`src/rtl/dm_arb_pkg.sv`:
```
// dm_arb_pkg: shared port-select type, byte-enable constants and address width for dm_arbiter.
package dm_arb_pkg;

    typedef enum logic [1:0] {PORT_NONE, PORT_C, PORT_E} portSel_t;

    localparam logic [3:0] BE_WORD   = 4'b1111;
    localparam logic [3:0] BE_NONE   = 4'b0000;
    localparam int         DM_ADDR_W = 10;

    // Expand per-lane byte enables into a 32-bit bit mask.
    function automatic logic [31:0] beMask(input logic [3:0] be);
        logic [31:0] m;
        for (int k = 0; k < 4; k++) m[8*k +: 8] = {8{be[k]}};
        return m;
    endfunction

endpackage

```
`src/rtl/dm_arbiter_if.sv`:
```
// dm_arbiter_if: CPU port, external port and memory-side bundle of the data-memory arbiter.
interface dm_arbiter_if
    import dm_arb_pkg::*;
#(
    parameter int ADDR_W = DM_ADDR_W
);
    logic              c_req;
    logic              c_we;
    logic [3:0]        c_be;
    logic [ADDR_W-1:0] c_addr;
    logic [31:0]       c_wdata;
    logic [31:0]       c_rdata;
    logic              c_stall;

    logic              e_req;
    logic              e_we;
    logic [3:0]        e_be;
    logic [ADDR_W-1:0] e_addr;
    logic [31:0]       e_wdata;
    logic              e_ack;
    logic              e_rvalid;
    logic [31:0]       e_rdata;

    logic              mem_we;
    logic [3:0]        mem_be;
    logic [ADDR_W-1:0] mem_addr;
    logic [31:0]       mem_wdata;
    logic [31:0]       mem_rdata;

    // Arbiter view.
    modport slave (
        input  c_req, c_we, c_be, c_addr, c_wdata,
        input  e_req, e_we, e_be, e_addr, e_wdata,
        input  mem_rdata,
        output c_rdata, c_stall, e_ack, e_rvalid, e_rdata,
        output mem_we, mem_be, mem_addr, mem_wdata
    );

    // Environment view: pipeline, loader and memory together.
    modport master (
        output c_req, c_we, c_be, c_addr, c_wdata,
        output e_req, e_we, e_be, e_addr, e_wdata,
        output mem_rdata,
        input  c_rdata, c_stall, e_ack, e_rvalid, e_rdata,
        input  mem_we, mem_be, mem_addr, mem_wdata
    );

endinterface

```
`src/rtl/dm_arb_age.sv`:
```
// dm_arb_age: ages a pending external request and raises forceGrant once it has waited MAX_WAIT cycles.
module dm_arb_age #(
    parameter int MAX_WAIT = 4
) (
    input  logic clk,
    input  logic reset_n,
    input  logic req,
    input  logic ack,
    output logic forceGrant
);
    localparam int            CW      = $clog2(MAX_WAIT + 1);
    localparam logic [CW-1:0] CNT_MAX = CW'(MAX_WAIT);

    logic [CW-1:0] waitCnt;

    // Count denied cycles of a held request; an ack or a dropped request restarts the count.
    always_ff @(posedge clk or negedge reset_n)
        if (!reset_n) waitCnt <= '0;
        else waitCnt <= (!req || ack) ? '0 : (waitCnt == CNT_MAX) ? waitCnt : waitCnt + 1'b1;

    assign forceGrant = waitCnt == CNT_MAX;

endmodule

```
`src/rtl/dm_arbiter.sv`:
```
// dm_arbiter: fixed-priority CPU / aged external arbiter for the shared data memory.
// Define DM_ARBITER_LOG_EN to trace every memory write in simulation.
module dm_arbiter
    import dm_arb_pkg::*;
#(
    parameter int MAX_WAIT = 4,
    parameter int ADDR_W   = DM_ADDR_W
) (
    input logic         clk,
    input logic         reset_n,
    dm_arbiter_if.slave bus
);
    portSel_t          sel;
    logic              forceGrant;
    logic              grantC;
    logic              grantE;
    logic              eRead;
    logic              memWe;
    logic [3:0]        memBe;
    logic [ADDR_W-1:0] memAddr;
    logic [31:0]       memWdata;
    logic              eRvalid;
    logic [31:0]       eRdata;

    dm_arb_age #(.MAX_WAIT(MAX_WAIT)) uAge (
        .clk,
        .reset_n,
        .req(bus.e_req),
        .ack(grantE),
        .forceGrant
    );

    // Pick the winner: an aged E request beats the CPU, otherwise the CPU has priority; nothing wins in reset.
    always_comb begin
        sel = PORT_NONE;
        if (reset_n)
            sel = (bus.e_req && (forceGrant || !bus.c_req)) ? PORT_E : bus.c_req ? PORT_C : PORT_NONE;
    end

    assign grantC = sel == PORT_C;
    assign grantE = sel == PORT_E;
    assign eRead  = grantE && !bus.e_we;

    // Steer the winner onto the memory port; an idle port carries CPU address/data with strobes off.
    always_comb begin
        memWe    = grantE ? bus.e_we : grantC && bus.c_we;
        memBe    = grantE ? bus.e_be : grantC ? bus.c_be : BE_NONE;
        memAddr  = grantE ? bus.e_addr : bus.c_addr;
        memWdata = grantE ? bus.e_wdata : bus.c_wdata;
    end

    // Capture external read data one cycle after its grant; data holds between reads.
    always_ff @(posedge clk or negedge reset_n)
        if (!reset_n) begin
            eRvalid <= 1'b0;
            eRdata  <= '0;
        end else begin
            eRvalid <= eRead;
            if (eRead) eRdata <= bus.mem_rdata;
        end

    assign bus.c_rdata   = bus.mem_rdata;
    assign bus.c_stall   = bus.c_req && !grantC && reset_n;
    assign bus.e_ack     = grantE;
    assign bus.e_rvalid  = eRvalid;
    assign bus.e_rdata   = eRdata;
    assign bus.mem_we    = memWe;
    assign bus.mem_be    = memBe;
    assign bus.mem_addr  = memAddr;
    assign bus.mem_wdata = memWdata;

`ifdef DM_ARBITER_LOG_EN
    // Trace each committed write with the winning port and the lane-masked data.
    always_ff @(posedge clk)
        if (reset_n && memWe)
            $display("%s*%h <= %h", grantE ? "E " : "C ", {20'b0, memAddr, 2'b00}, memWdata & beMask(memBe));
`endif

endmodule

```
`src/flat_wrapper.sv`:
```
// flat-port wrapper written by rule: the top's interface ports become plain ports
module dm_arbiter_flat import dm_arb_pkg::*;
#(
    parameter int MAX_WAIT = 4,
    parameter int ADDR_W   = DM_ADDR_W
)
  (clk, reset_n, bus_c_req, bus_c_we, bus_c_be, bus_c_addr, bus_c_wdata, bus_e_req, bus_e_we, bus_e_be, bus_e_addr, bus_e_wdata, bus_mem_rdata, bus_c_rdata, bus_c_stall, bus_e_ack, bus_e_rvalid, bus_e_rdata, bus_mem_we, bus_mem_be, bus_mem_addr, bus_mem_wdata);
  dm_arbiter_if #(.ADDR_W(ADDR_W)) bus_i ();
  input logic clk;
  input logic reset_n;
  input wire logic [$bits(bus_i.c_req)-1:0] bus_c_req;
  input wire logic [$bits(bus_i.c_we)-1:0] bus_c_we;
  input wire logic [$bits(bus_i.c_be)-1:0] bus_c_be;
  input wire logic [$bits(bus_i.c_addr)-1:0] bus_c_addr;
  input wire logic [$bits(bus_i.c_wdata)-1:0] bus_c_wdata;
  input wire logic [$bits(bus_i.e_req)-1:0] bus_e_req;
  input wire logic [$bits(bus_i.e_we)-1:0] bus_e_we;
  input wire logic [$bits(bus_i.e_be)-1:0] bus_e_be;
  input wire logic [$bits(bus_i.e_addr)-1:0] bus_e_addr;
  input wire logic [$bits(bus_i.e_wdata)-1:0] bus_e_wdata;
  input wire logic [$bits(bus_i.mem_rdata)-1:0] bus_mem_rdata;
  output wire logic [$bits(bus_i.c_rdata)-1:0] bus_c_rdata;
  output wire logic [$bits(bus_i.c_stall)-1:0] bus_c_stall;
  output wire logic [$bits(bus_i.e_ack)-1:0] bus_e_ack;
  output wire logic [$bits(bus_i.e_rvalid)-1:0] bus_e_rvalid;
  output wire logic [$bits(bus_i.e_rdata)-1:0] bus_e_rdata;
  output wire logic [$bits(bus_i.mem_we)-1:0] bus_mem_we;
  output wire logic [$bits(bus_i.mem_be)-1:0] bus_mem_be;
  output wire logic [$bits(bus_i.mem_addr)-1:0] bus_mem_addr;
  output wire logic [$bits(bus_i.mem_wdata)-1:0] bus_mem_wdata;
  assign bus_i.c_req = bus_c_req;
  assign bus_i.c_we = bus_c_we;
  assign bus_i.c_be = bus_c_be;
  assign bus_i.c_addr = bus_c_addr;
  assign bus_i.c_wdata = bus_c_wdata;
  assign bus_i.e_req = bus_e_req;
  assign bus_i.e_we = bus_e_we;
  assign bus_i.e_be = bus_e_be;
  assign bus_i.e_addr = bus_e_addr;
  assign bus_i.e_wdata = bus_e_wdata;
  assign bus_i.mem_rdata = bus_mem_rdata;
  assign bus_c_rdata = bus_i.c_rdata;
  assign bus_c_stall = bus_i.c_stall;
  assign bus_e_ack = bus_i.e_ack;
  assign bus_e_rvalid = bus_i.e_rvalid;
  assign bus_e_rdata = bus_i.e_rdata;
  assign bus_mem_we = bus_i.mem_we;
  assign bus_mem_be = bus_i.mem_be;
  assign bus_mem_addr = bus_i.mem_addr;
  assign bus_mem_wdata = bus_i.mem_wdata;
  dm_arbiter #(.MAX_WAIT(MAX_WAIT), .ADDR_W(ADDR_W)) u_core (.clk(clk), .reset_n(reset_n), .bus(bus_i));
endmodule
```
`config.mk`:
```
export PLATFORM = ihp-sg13g2
export DESIGN_NAME = dm_arbiter_flat
export DESIGN_NICKNAME = d
export VERILOG_FILES = /design/src/rtl/dm_arb_pkg.sv /design/src/rtl/dm_arbiter_if.sv /design/src/rtl/dm_arb_age.sv /design/src/rtl/dm_arbiter.sv /design/src/flat_wrapper.sv
export SDC_FILE = /design/constraint.sdc
export NUM_CORES = 1
export LEC_CHECK = 0
export ABC_CLOCK_PERIOD_IN_PS = 1300
export BUFFER_PORTS_ARGS = -buffer_cell sg13g2_buf_2
export CORE_ASPECT_RATIO = 1.25
export CORE_MARGIN = 17
export CORE_UTILIZATION = 38
export CTS_CLUSTER_SIZE = 6
export DETAILED_ROUTE_END_ITERATION = 12
export GPL_TIMING_DRIVEN = 1
export PLACE_DENSITY = 0.82
export SLEW_MARGIN = 40
export SYNTH_ARGS = -nofsm -noshare
export SYNTH_HDL_FRONTEND = slang
export SYNTH_SLANG_ARGS = --single-unit
export TNS_END_PERCENT = 1
```
`constraint.sdc`:
```
create_clock -name clk -period 1.3 [get_ports clk]
set_clock_uncertainty 0.1 [all_clocks]
set_input_delay 0.13 -clock clk [delete_from_list [all_inputs] [get_ports clk]]
set_output_delay 0.13 -clock clk [all_outputs]
set_load 0.05 [all_outputs]
```
# --- Word-level counts from Yosys, hierarchy flattened ---
# Cells that the tools add are included.
op_classes:
  addsub: 1
  n_eq_ne: 4
  n_mux: 10
  reduce_logical: 11
ops:
  columns: ["operator", "count"]
  rows:
  - ["two-way mux 32 bit", 1]
  - ["two-way mux 10 bit", 1]
  - ["two-way mux 4 bit", 2]
  - ["two-way mux 3 bit", 2]
  - ["logical AND 1 bit", 5]
  - ["zero test 1 bit", 4]
  - ["two-way mux 2 bit", 2]
  - ["adder 3 x 1 -> 3 bit (second input constant)", 1]
  - ["equality test 3 bit (second input constant)", 1]
  - ["equality test 2 x 1 -> 1 bit (second input constant)", 1]
  - ["equality test 2 bit (second input constant)", 1]
  - ["logical OR 1 bit", 2]
  - ["two-way mux 1 bit", 2]
  - ["!= test 2 bit (second input constant)", 1]
totals:
  reg_bits: 36
  elab_cells: 29

# --- Longest topological paths before layout ---
logic_depth:
  ltp_word: 9
  ltp_mapped: 7
  depth_no_buf: 4

# --- Cells and area by module ---
# Synthesis repeated with hierarchy kept, for this count alone.
unflattened:
  cells_unflattened: 176
  hier_area_um2: 3781.2
by_module_without_submodules:
  columns: ["mod", "n_inst", "cells_each", "area_per_inst_um2"]
  rows:
  - ["dm_arbiter", 1, 163, 3532.6]
  - ["dm_arb_age", 1, 13, 248.6]

# --- Least setup slack after synthesis ---
# No wires, ideal clock.
synth_path:
  kind: "reg-to-output"
  startpoint: "register u_core.uAge.waitCnt[1]"
  endpoint: "output port bus_mem_be[0]"
  t_arrival_ns: 1.144
  t_required_ns: 1.070
  slack_ns: -0.074
  stages_incl_launch_ff: 8
  n_path_buf: 3
  cell_sequence: "dfrbpq_1 nand2b_1 o21ai_1 nand3_1 buf_2 buf_8 buf_16 o21ai_1"
synth_via:
  elab_chain_len: 8
synth_rtl:
  columns: ["item", "line", "source"]
  rows:
  - ["from (decl)", "dm_arb_age.sv:14", "logic [CW-1:0] waitCnt;"]
  - ["from (signal assigned)", "dm_arb_age.sv:19", "else waitCnt <= (!req || ack) ? '0 : (waitCnt == CNT_MAX) ? waitCnt : waitCnt + 1'b1;"]
  - ["equality test 3 bit (*)", "dm_arb_age.sv:21", "assign forceGrant = waitCnt == CNT_MAX;"]
  - ["logical OR 1 bit (*)", "dm_arbiter.sv:37", "sel = (bus.e_req && (forceGrant || !bus.c_req)) ? PORT_E : bus.c_req ? PORT_C : PORT_NONE;"]
  - ["logical AND 1 bit (*)", "dm_arbiter.sv:37", null]
  - ["two-way mux 2 bit (*)", "dm_arbiter.sv:37", null]
  - ["two-way mux 2 bit (*)", "dm_arbiter.sv:36", "if (reset_n)"]
  - ["equality test 2 x 1 -> 1 bit", "dm_arbiter.sv:40", "assign grantC = sel == PORT_C;"]
  - ["two-way mux 4 bit", "dm_arbiter.sv:47", "memBe = grantE ? bus.e_be : grantC ? bus.c_be : BE_NONE;"]
  - ["two-way mux 4 bit (*)", "dm_arbiter.sv:47", null]
  - ["to (decl)", "flat_wrapper.sv:28", "output wire logic [$bits(bus_i.mem_be)-1:0] bus_mem_be;"]
# Every way passes the cells marked *; elsewhere a longest branch is shown, timed or not.

# --- Final worst setup path ---
layout_path:
  startpoint: "register u_core.uAge.waitCnt[1]"
  endpoint: "output port bus_mem_wdata[23]"
layout_via:
  elab_chain_len: 7
layout_rtl:
  columns: ["item", "line", "source"]
  rows:
  - ["equality test 3 bit", "dm_arb_age.sv:21", null]
  - ["logical OR 1 bit", "dm_arbiter.sv:37", null]
  - ["logical AND 1 bit", "dm_arbiter.sv:37", null]
  - ["two-way mux 2 bit", "dm_arbiter.sv:37", null]
  - ["two-way mux 2 bit", "dm_arbiter.sv:36", null]
  - ["equality test 2 bit", "dm_arbiter.sv:41", "assign grantE = sel == PORT_E;"]
  - ["two-way mux 32 bit", "dm_arbiter.sv:49", "memWdata = grantE ? bus.e_wdata : bus.c_wdata;"]
  - ["to (decl)", "flat_wrapper.sv:30", "output wire logic [$bits(bus_i.mem_wdata)-1:0] bus_mem_wdata;"]
# No other way between the ends.

==> results <==
- The core area is 0.009839 mm^2.
- The vias per cell is 5.393.
- The initial utilization of the core area, before any placement, comes to 0.3939.
- The maximum number of pins on one net before global-route repair is 9.
- The count of antenna diodes in the layout is 0.
- The worst setup path is launched from a flop.
- Data on the critical path is required at its endpoint by 1.07 ns.
- The Yosys warning count is 1.
- Across all setup checks in the final design, the least slack found is -0.2369 ns.
- The run finished, with violations left.
- Setup repair after global routing could not meet its margin everywhere.
- The total clock buffers created by CTS is 9.
- The maximum count of clock buffers along a single path is 2.
- After clock tree synthesis, the clock-pin slew on the worst setup and hold paths is 0.04 ns.
- The number of well taps is 0.
- The number of synthesized register bits is 36.
- In this run the count of I/O pins placed on the die edge is 244.
- For this run, the top clock speed supported by timing is 650.7 MHz.
- The type of element capturing the critical path is an output port.
- The number of global-route vias before repair is 2,566.
- The number of optimization iterations in the first detailed-route pass is 4.
- The total congestion overflow after global routing is 0.
- The final number of hold-violating endpoints is 0.
- The kind of cell with the highest combined delay along the critical path is buffers and inverters.
- Once layout is done, the placed cells without fillers occupy 0.007519 mm^2.
- The cell row count is 29.
- The layout net count is 593.
- Counting distinct cell types in the post-synthesis netlist gives 19.
- The number of antenna violations at the first check in global routing is 0.
- The mapped netlist covers 0.003876 mm^2.
- The fraction of final layout cells with drive strength greater than 1 is 0.5940.
- The checks that failed: negative setup slack.
- Together, buffers and inverters on the worst path number 4.
- Of the total power, the share spent switching nets is 0.3175.
- The overall track demand over capacity in global routing is 0.1119.
- The final weighted congestion of routability-driven global placement is 0.6709.
- The die covers 0.01826 mm^2.
- The placed standard-cell area is 0.005855 mm^2.
- The setup TNS is -8.851 ns.
- The global-route wire length before repair is 21,400 um.
- The analysis attributes to cell leakage a power of 247.1 nW.
- In this run the vertical extent of the chip is 146.9 um.
- The power spent charging and discharging nets is 1.278 mW.
- The die span in x is 124.3 um.
- When the netlist entered floorplanning its net count stood at 318.
- The tree is rooted in a buf_4.
- The H-tree was split into 3 levels.
- The synthesized area divided by synthesized cell count is 20.61 um^2.
- The combinational fraction of design power is 0.403.
- The later pin in the worst-skew pair is clocked with a latency of 0.22 ns.
- The proportion of power drawn by the clock network is 0.139.
- After detailed routing, the number of remaining DRC violations is 0.
- The internal power of the cells totals 2.747 mW.
- Walking the worst path, the cells encountered are nand2b_1, o21ai_1, nand3_1, buf_4, buf_16, buf_8, mux2_1, buf_8.
- The clock sink count is 36.
- The worst-path cell with the longest stage delay is dfrbpq_2.
- The detailed placement HPWL is 11,460 um.
- Of the total power, registers draw 0.458.
- After detailed routing, the average wire length per cell comes to 36.80 um.
- The number of max-fanout violations in the final report is 0.
- The CTS tree is built.
- The minimum clock period after layout is 1.537 ns.
- Across the run, the number of max-cap violations was 0.
- The maximum fanout along the worst path is 6.
- The path class of the tightest hold or removal check is in -> reg.
- In this run the tightest slew margin relative to its limit is 0.9074.
- Of the synthesized area, sequential elements account for 0.4551.
- The final total power is 4.026 mW.
- The final route contains 2,524 vias.
- The category of the critical setup timing path is reg -> out.
- The worst hold-check slack is 0.01777 ns.
- The critical path arrival is 1.31 ns.
- The number of standard cells after synthesis is 188.
- The first routing iteration left 271 violations.
- The number of buffers inserted by port buffering is 243.
- In the finished design, the share of the clock period the worst path needs comes to 1.182.
- For this block, the routed nets add up to 17,220 um of wire.
- VDD sags by at most 4.725 mV.
- The count of final max-slew check failures is 0.
- The post-detailed-route count of antenna-violating nets is 0.
- For this run, the slowest stage of the critical path takes 0.19 ns.
- The most numerous cell type found on the critical path is buf_8.
- The final count of negative-setup-slack endpoints is 63.
- At the pin with the least slew margin, the transition time is 0.2321 ns.
- From synthesis to final layout, the design area changed by 94.01%.
- Power spread over the standard cell area amounts to 535.4 mW/mm^2.
-- power by group through the flow --
stage | clock network [mW] | registers, mW | logic, mW
after CTS | 0.571 | 1.84 | 1.53
after global routing | 0.624 | 1.86 | 1.68
after detailed placement | 0 | 1.86 | 1.34
after floorplan | 0 | 2.22 | 0.510
final | 0.558 | 1.85 | 1.62
after global placement | 0 | 1.85 | 1.33
-- synth_stat cells --
master	n	share of area
nand2_1	8	0.015
inv_1	8	0.011
nand2b_1	1	0.0023
mux2_1	74	0.35
xnor2_1	2	0.0075
a21oi_1	2	0.0047
buf_8	4	0.024
and4_1	1	0.0037
nor2_1	1	0.0019
buf_1	32	0.060
buf_4	3	0.011
o21ai_1	8	0.019
buf_2	1	0.0023
nand4_1	1	0.0028
nor3_1	1	0.0023
dfrbpq_1	36	0.46
nor2b_1	2	0.0047
buf_16	2	0.023
nand3_1	1	0.0023
-- worst paths after layout --
| path | depth (start not counted) | endpoint | from | slack [ns] |
|---|---|---|---|---|
| worst max-delay path | 8 | bus_mem_wdata[23] | u_core.uAge.waitCnt[1]$_DFFE_PN0P_ | -0.24 |
| worst max register to register | 9 | u_core.bus.e_rdata[12]$_DFFE_PN0P_ | u_core.uAge.waitCnt[1]$_DFFE_PN0P_ | -0.02 |
| min in group asynchronous | 1 | u_core.bus.e_rdata[12]$_DFFE_PN0P_ | reset_n | 0.05 |
| worst min register to register | 1 | u_core.bus.e_rdata[11]$_DFFE_PN0P_ | u_core.bus.e_rdata[11]$_DFFE_PN0P_ | 0.22 |
| worst min-delay path | 2 | u_core.bus.e_rdata[30]$_DFFE_PN0P_ | bus_mem_rdata[30] | 0.02 |
| max in group asynchronous | 4 | u_core.bus.e_rdata[27]$_DFFE_PN0P_ | reset_n | 0.41 |
-- through the flow --
step,utilization,cells,setup WS (ns)
floorplan,-,188,-0.06818
global placement,0.5951,417,0.02320
detailed placement,0.5951,417,-0.02566
CTS,0.7079,447,-0.1944
global route,0.7642,468,-0.3115
finish,0.7642,468,-0.2369
-- cells in the final DEF, fill, tap and decap left out --
cell type / synthesis / routed
buf_2: 1 / 203
mux2_1: 74 / 73
buf_8: 4 / 48
dfrbpq_1: 36 / 35
dlygate4sd3_1: 0 / 29
buf_4: 3 / 18
buf_1: 32 / 14
inv_1: 8 / 11
nand2_1: 8 / 8
o21ai_1: 8 / 8
buf_16: 2 / 6
xnor2_1: 2 / 2
a21oi_1: 2 / 2
nor2b_1: 2 / 2
mux2_2: 0 / 1
nand4_1: 1 / 1
and4_1: 1 / 1
nor2_1: 1 / 1
nor3_1: 1 / 1
nand2b_1: 1 / 1
nand3_1: 1 / 1
inv_4: 0 / 1
dfrbpq_2: 0 / 1
-- registers in the layout (all words and copies together) (netlist names) --
register / count
u_core.bus.e_rvalid: 1
u_core.bus.e_rdata: 32
u_core.uAge.waitCnt: 3
-- cell families (layout without fill, tap and decap cells) --
logic type                count (synthesis)  count (layout)  synth area share
AOI/OAI and AO/OA                        10              10           0.02341
xor gates and xnor gates                  2               2          0.007491
buffers and inverters                    50             330            0.1325
DFF                                      36              36            0.4551
muxes                                    74              74            0.3464
and+or+nand+nor                          16              16           0.03511
-- area by class of cell --
class / count / area (um^2)
fillers: 359 / 2321
clock inverters: 4 / 21.77
inverters: 8 / 48.99
multi-input cells: 102 / 1600
flip-flops and latches: 36 / 1765
clock buffers: 12 / 152.4
repair buffers: 306 / 3930
-- worst reg2reg max path, stage by stage, from the launching register on --
cell	delay [ns]
dfrbpq_2	0.19
nand2b_1	0.08
o21ai_1	0.12
buf_1	0.09
buf_1	0.06
buf_1	0.07
nand4_1	0.10
buf_4	0.13
buf_4	0.11
mux2_1	0.14
-- per-layer routing --
layer   vias to the layer above  wire, um  track usage
Metal4                        0       728     0.002360
Metal3                       82      7786       0.1888
Metal5                        -         0            0
Metal2                     1240      8708       0.2659
Metal1                     1202         -            -
-- what timing repair did --
action	in CTS	in global routing
pin swaps	3	3
resized for setup	104	25
hold buffers	11	18
setup endpoints to repair	48	80
setup buffers	3	3
cloned	0	0
hold endpoints to repair	11	19
Note: power is estimated with default switching activity, not from simulation.
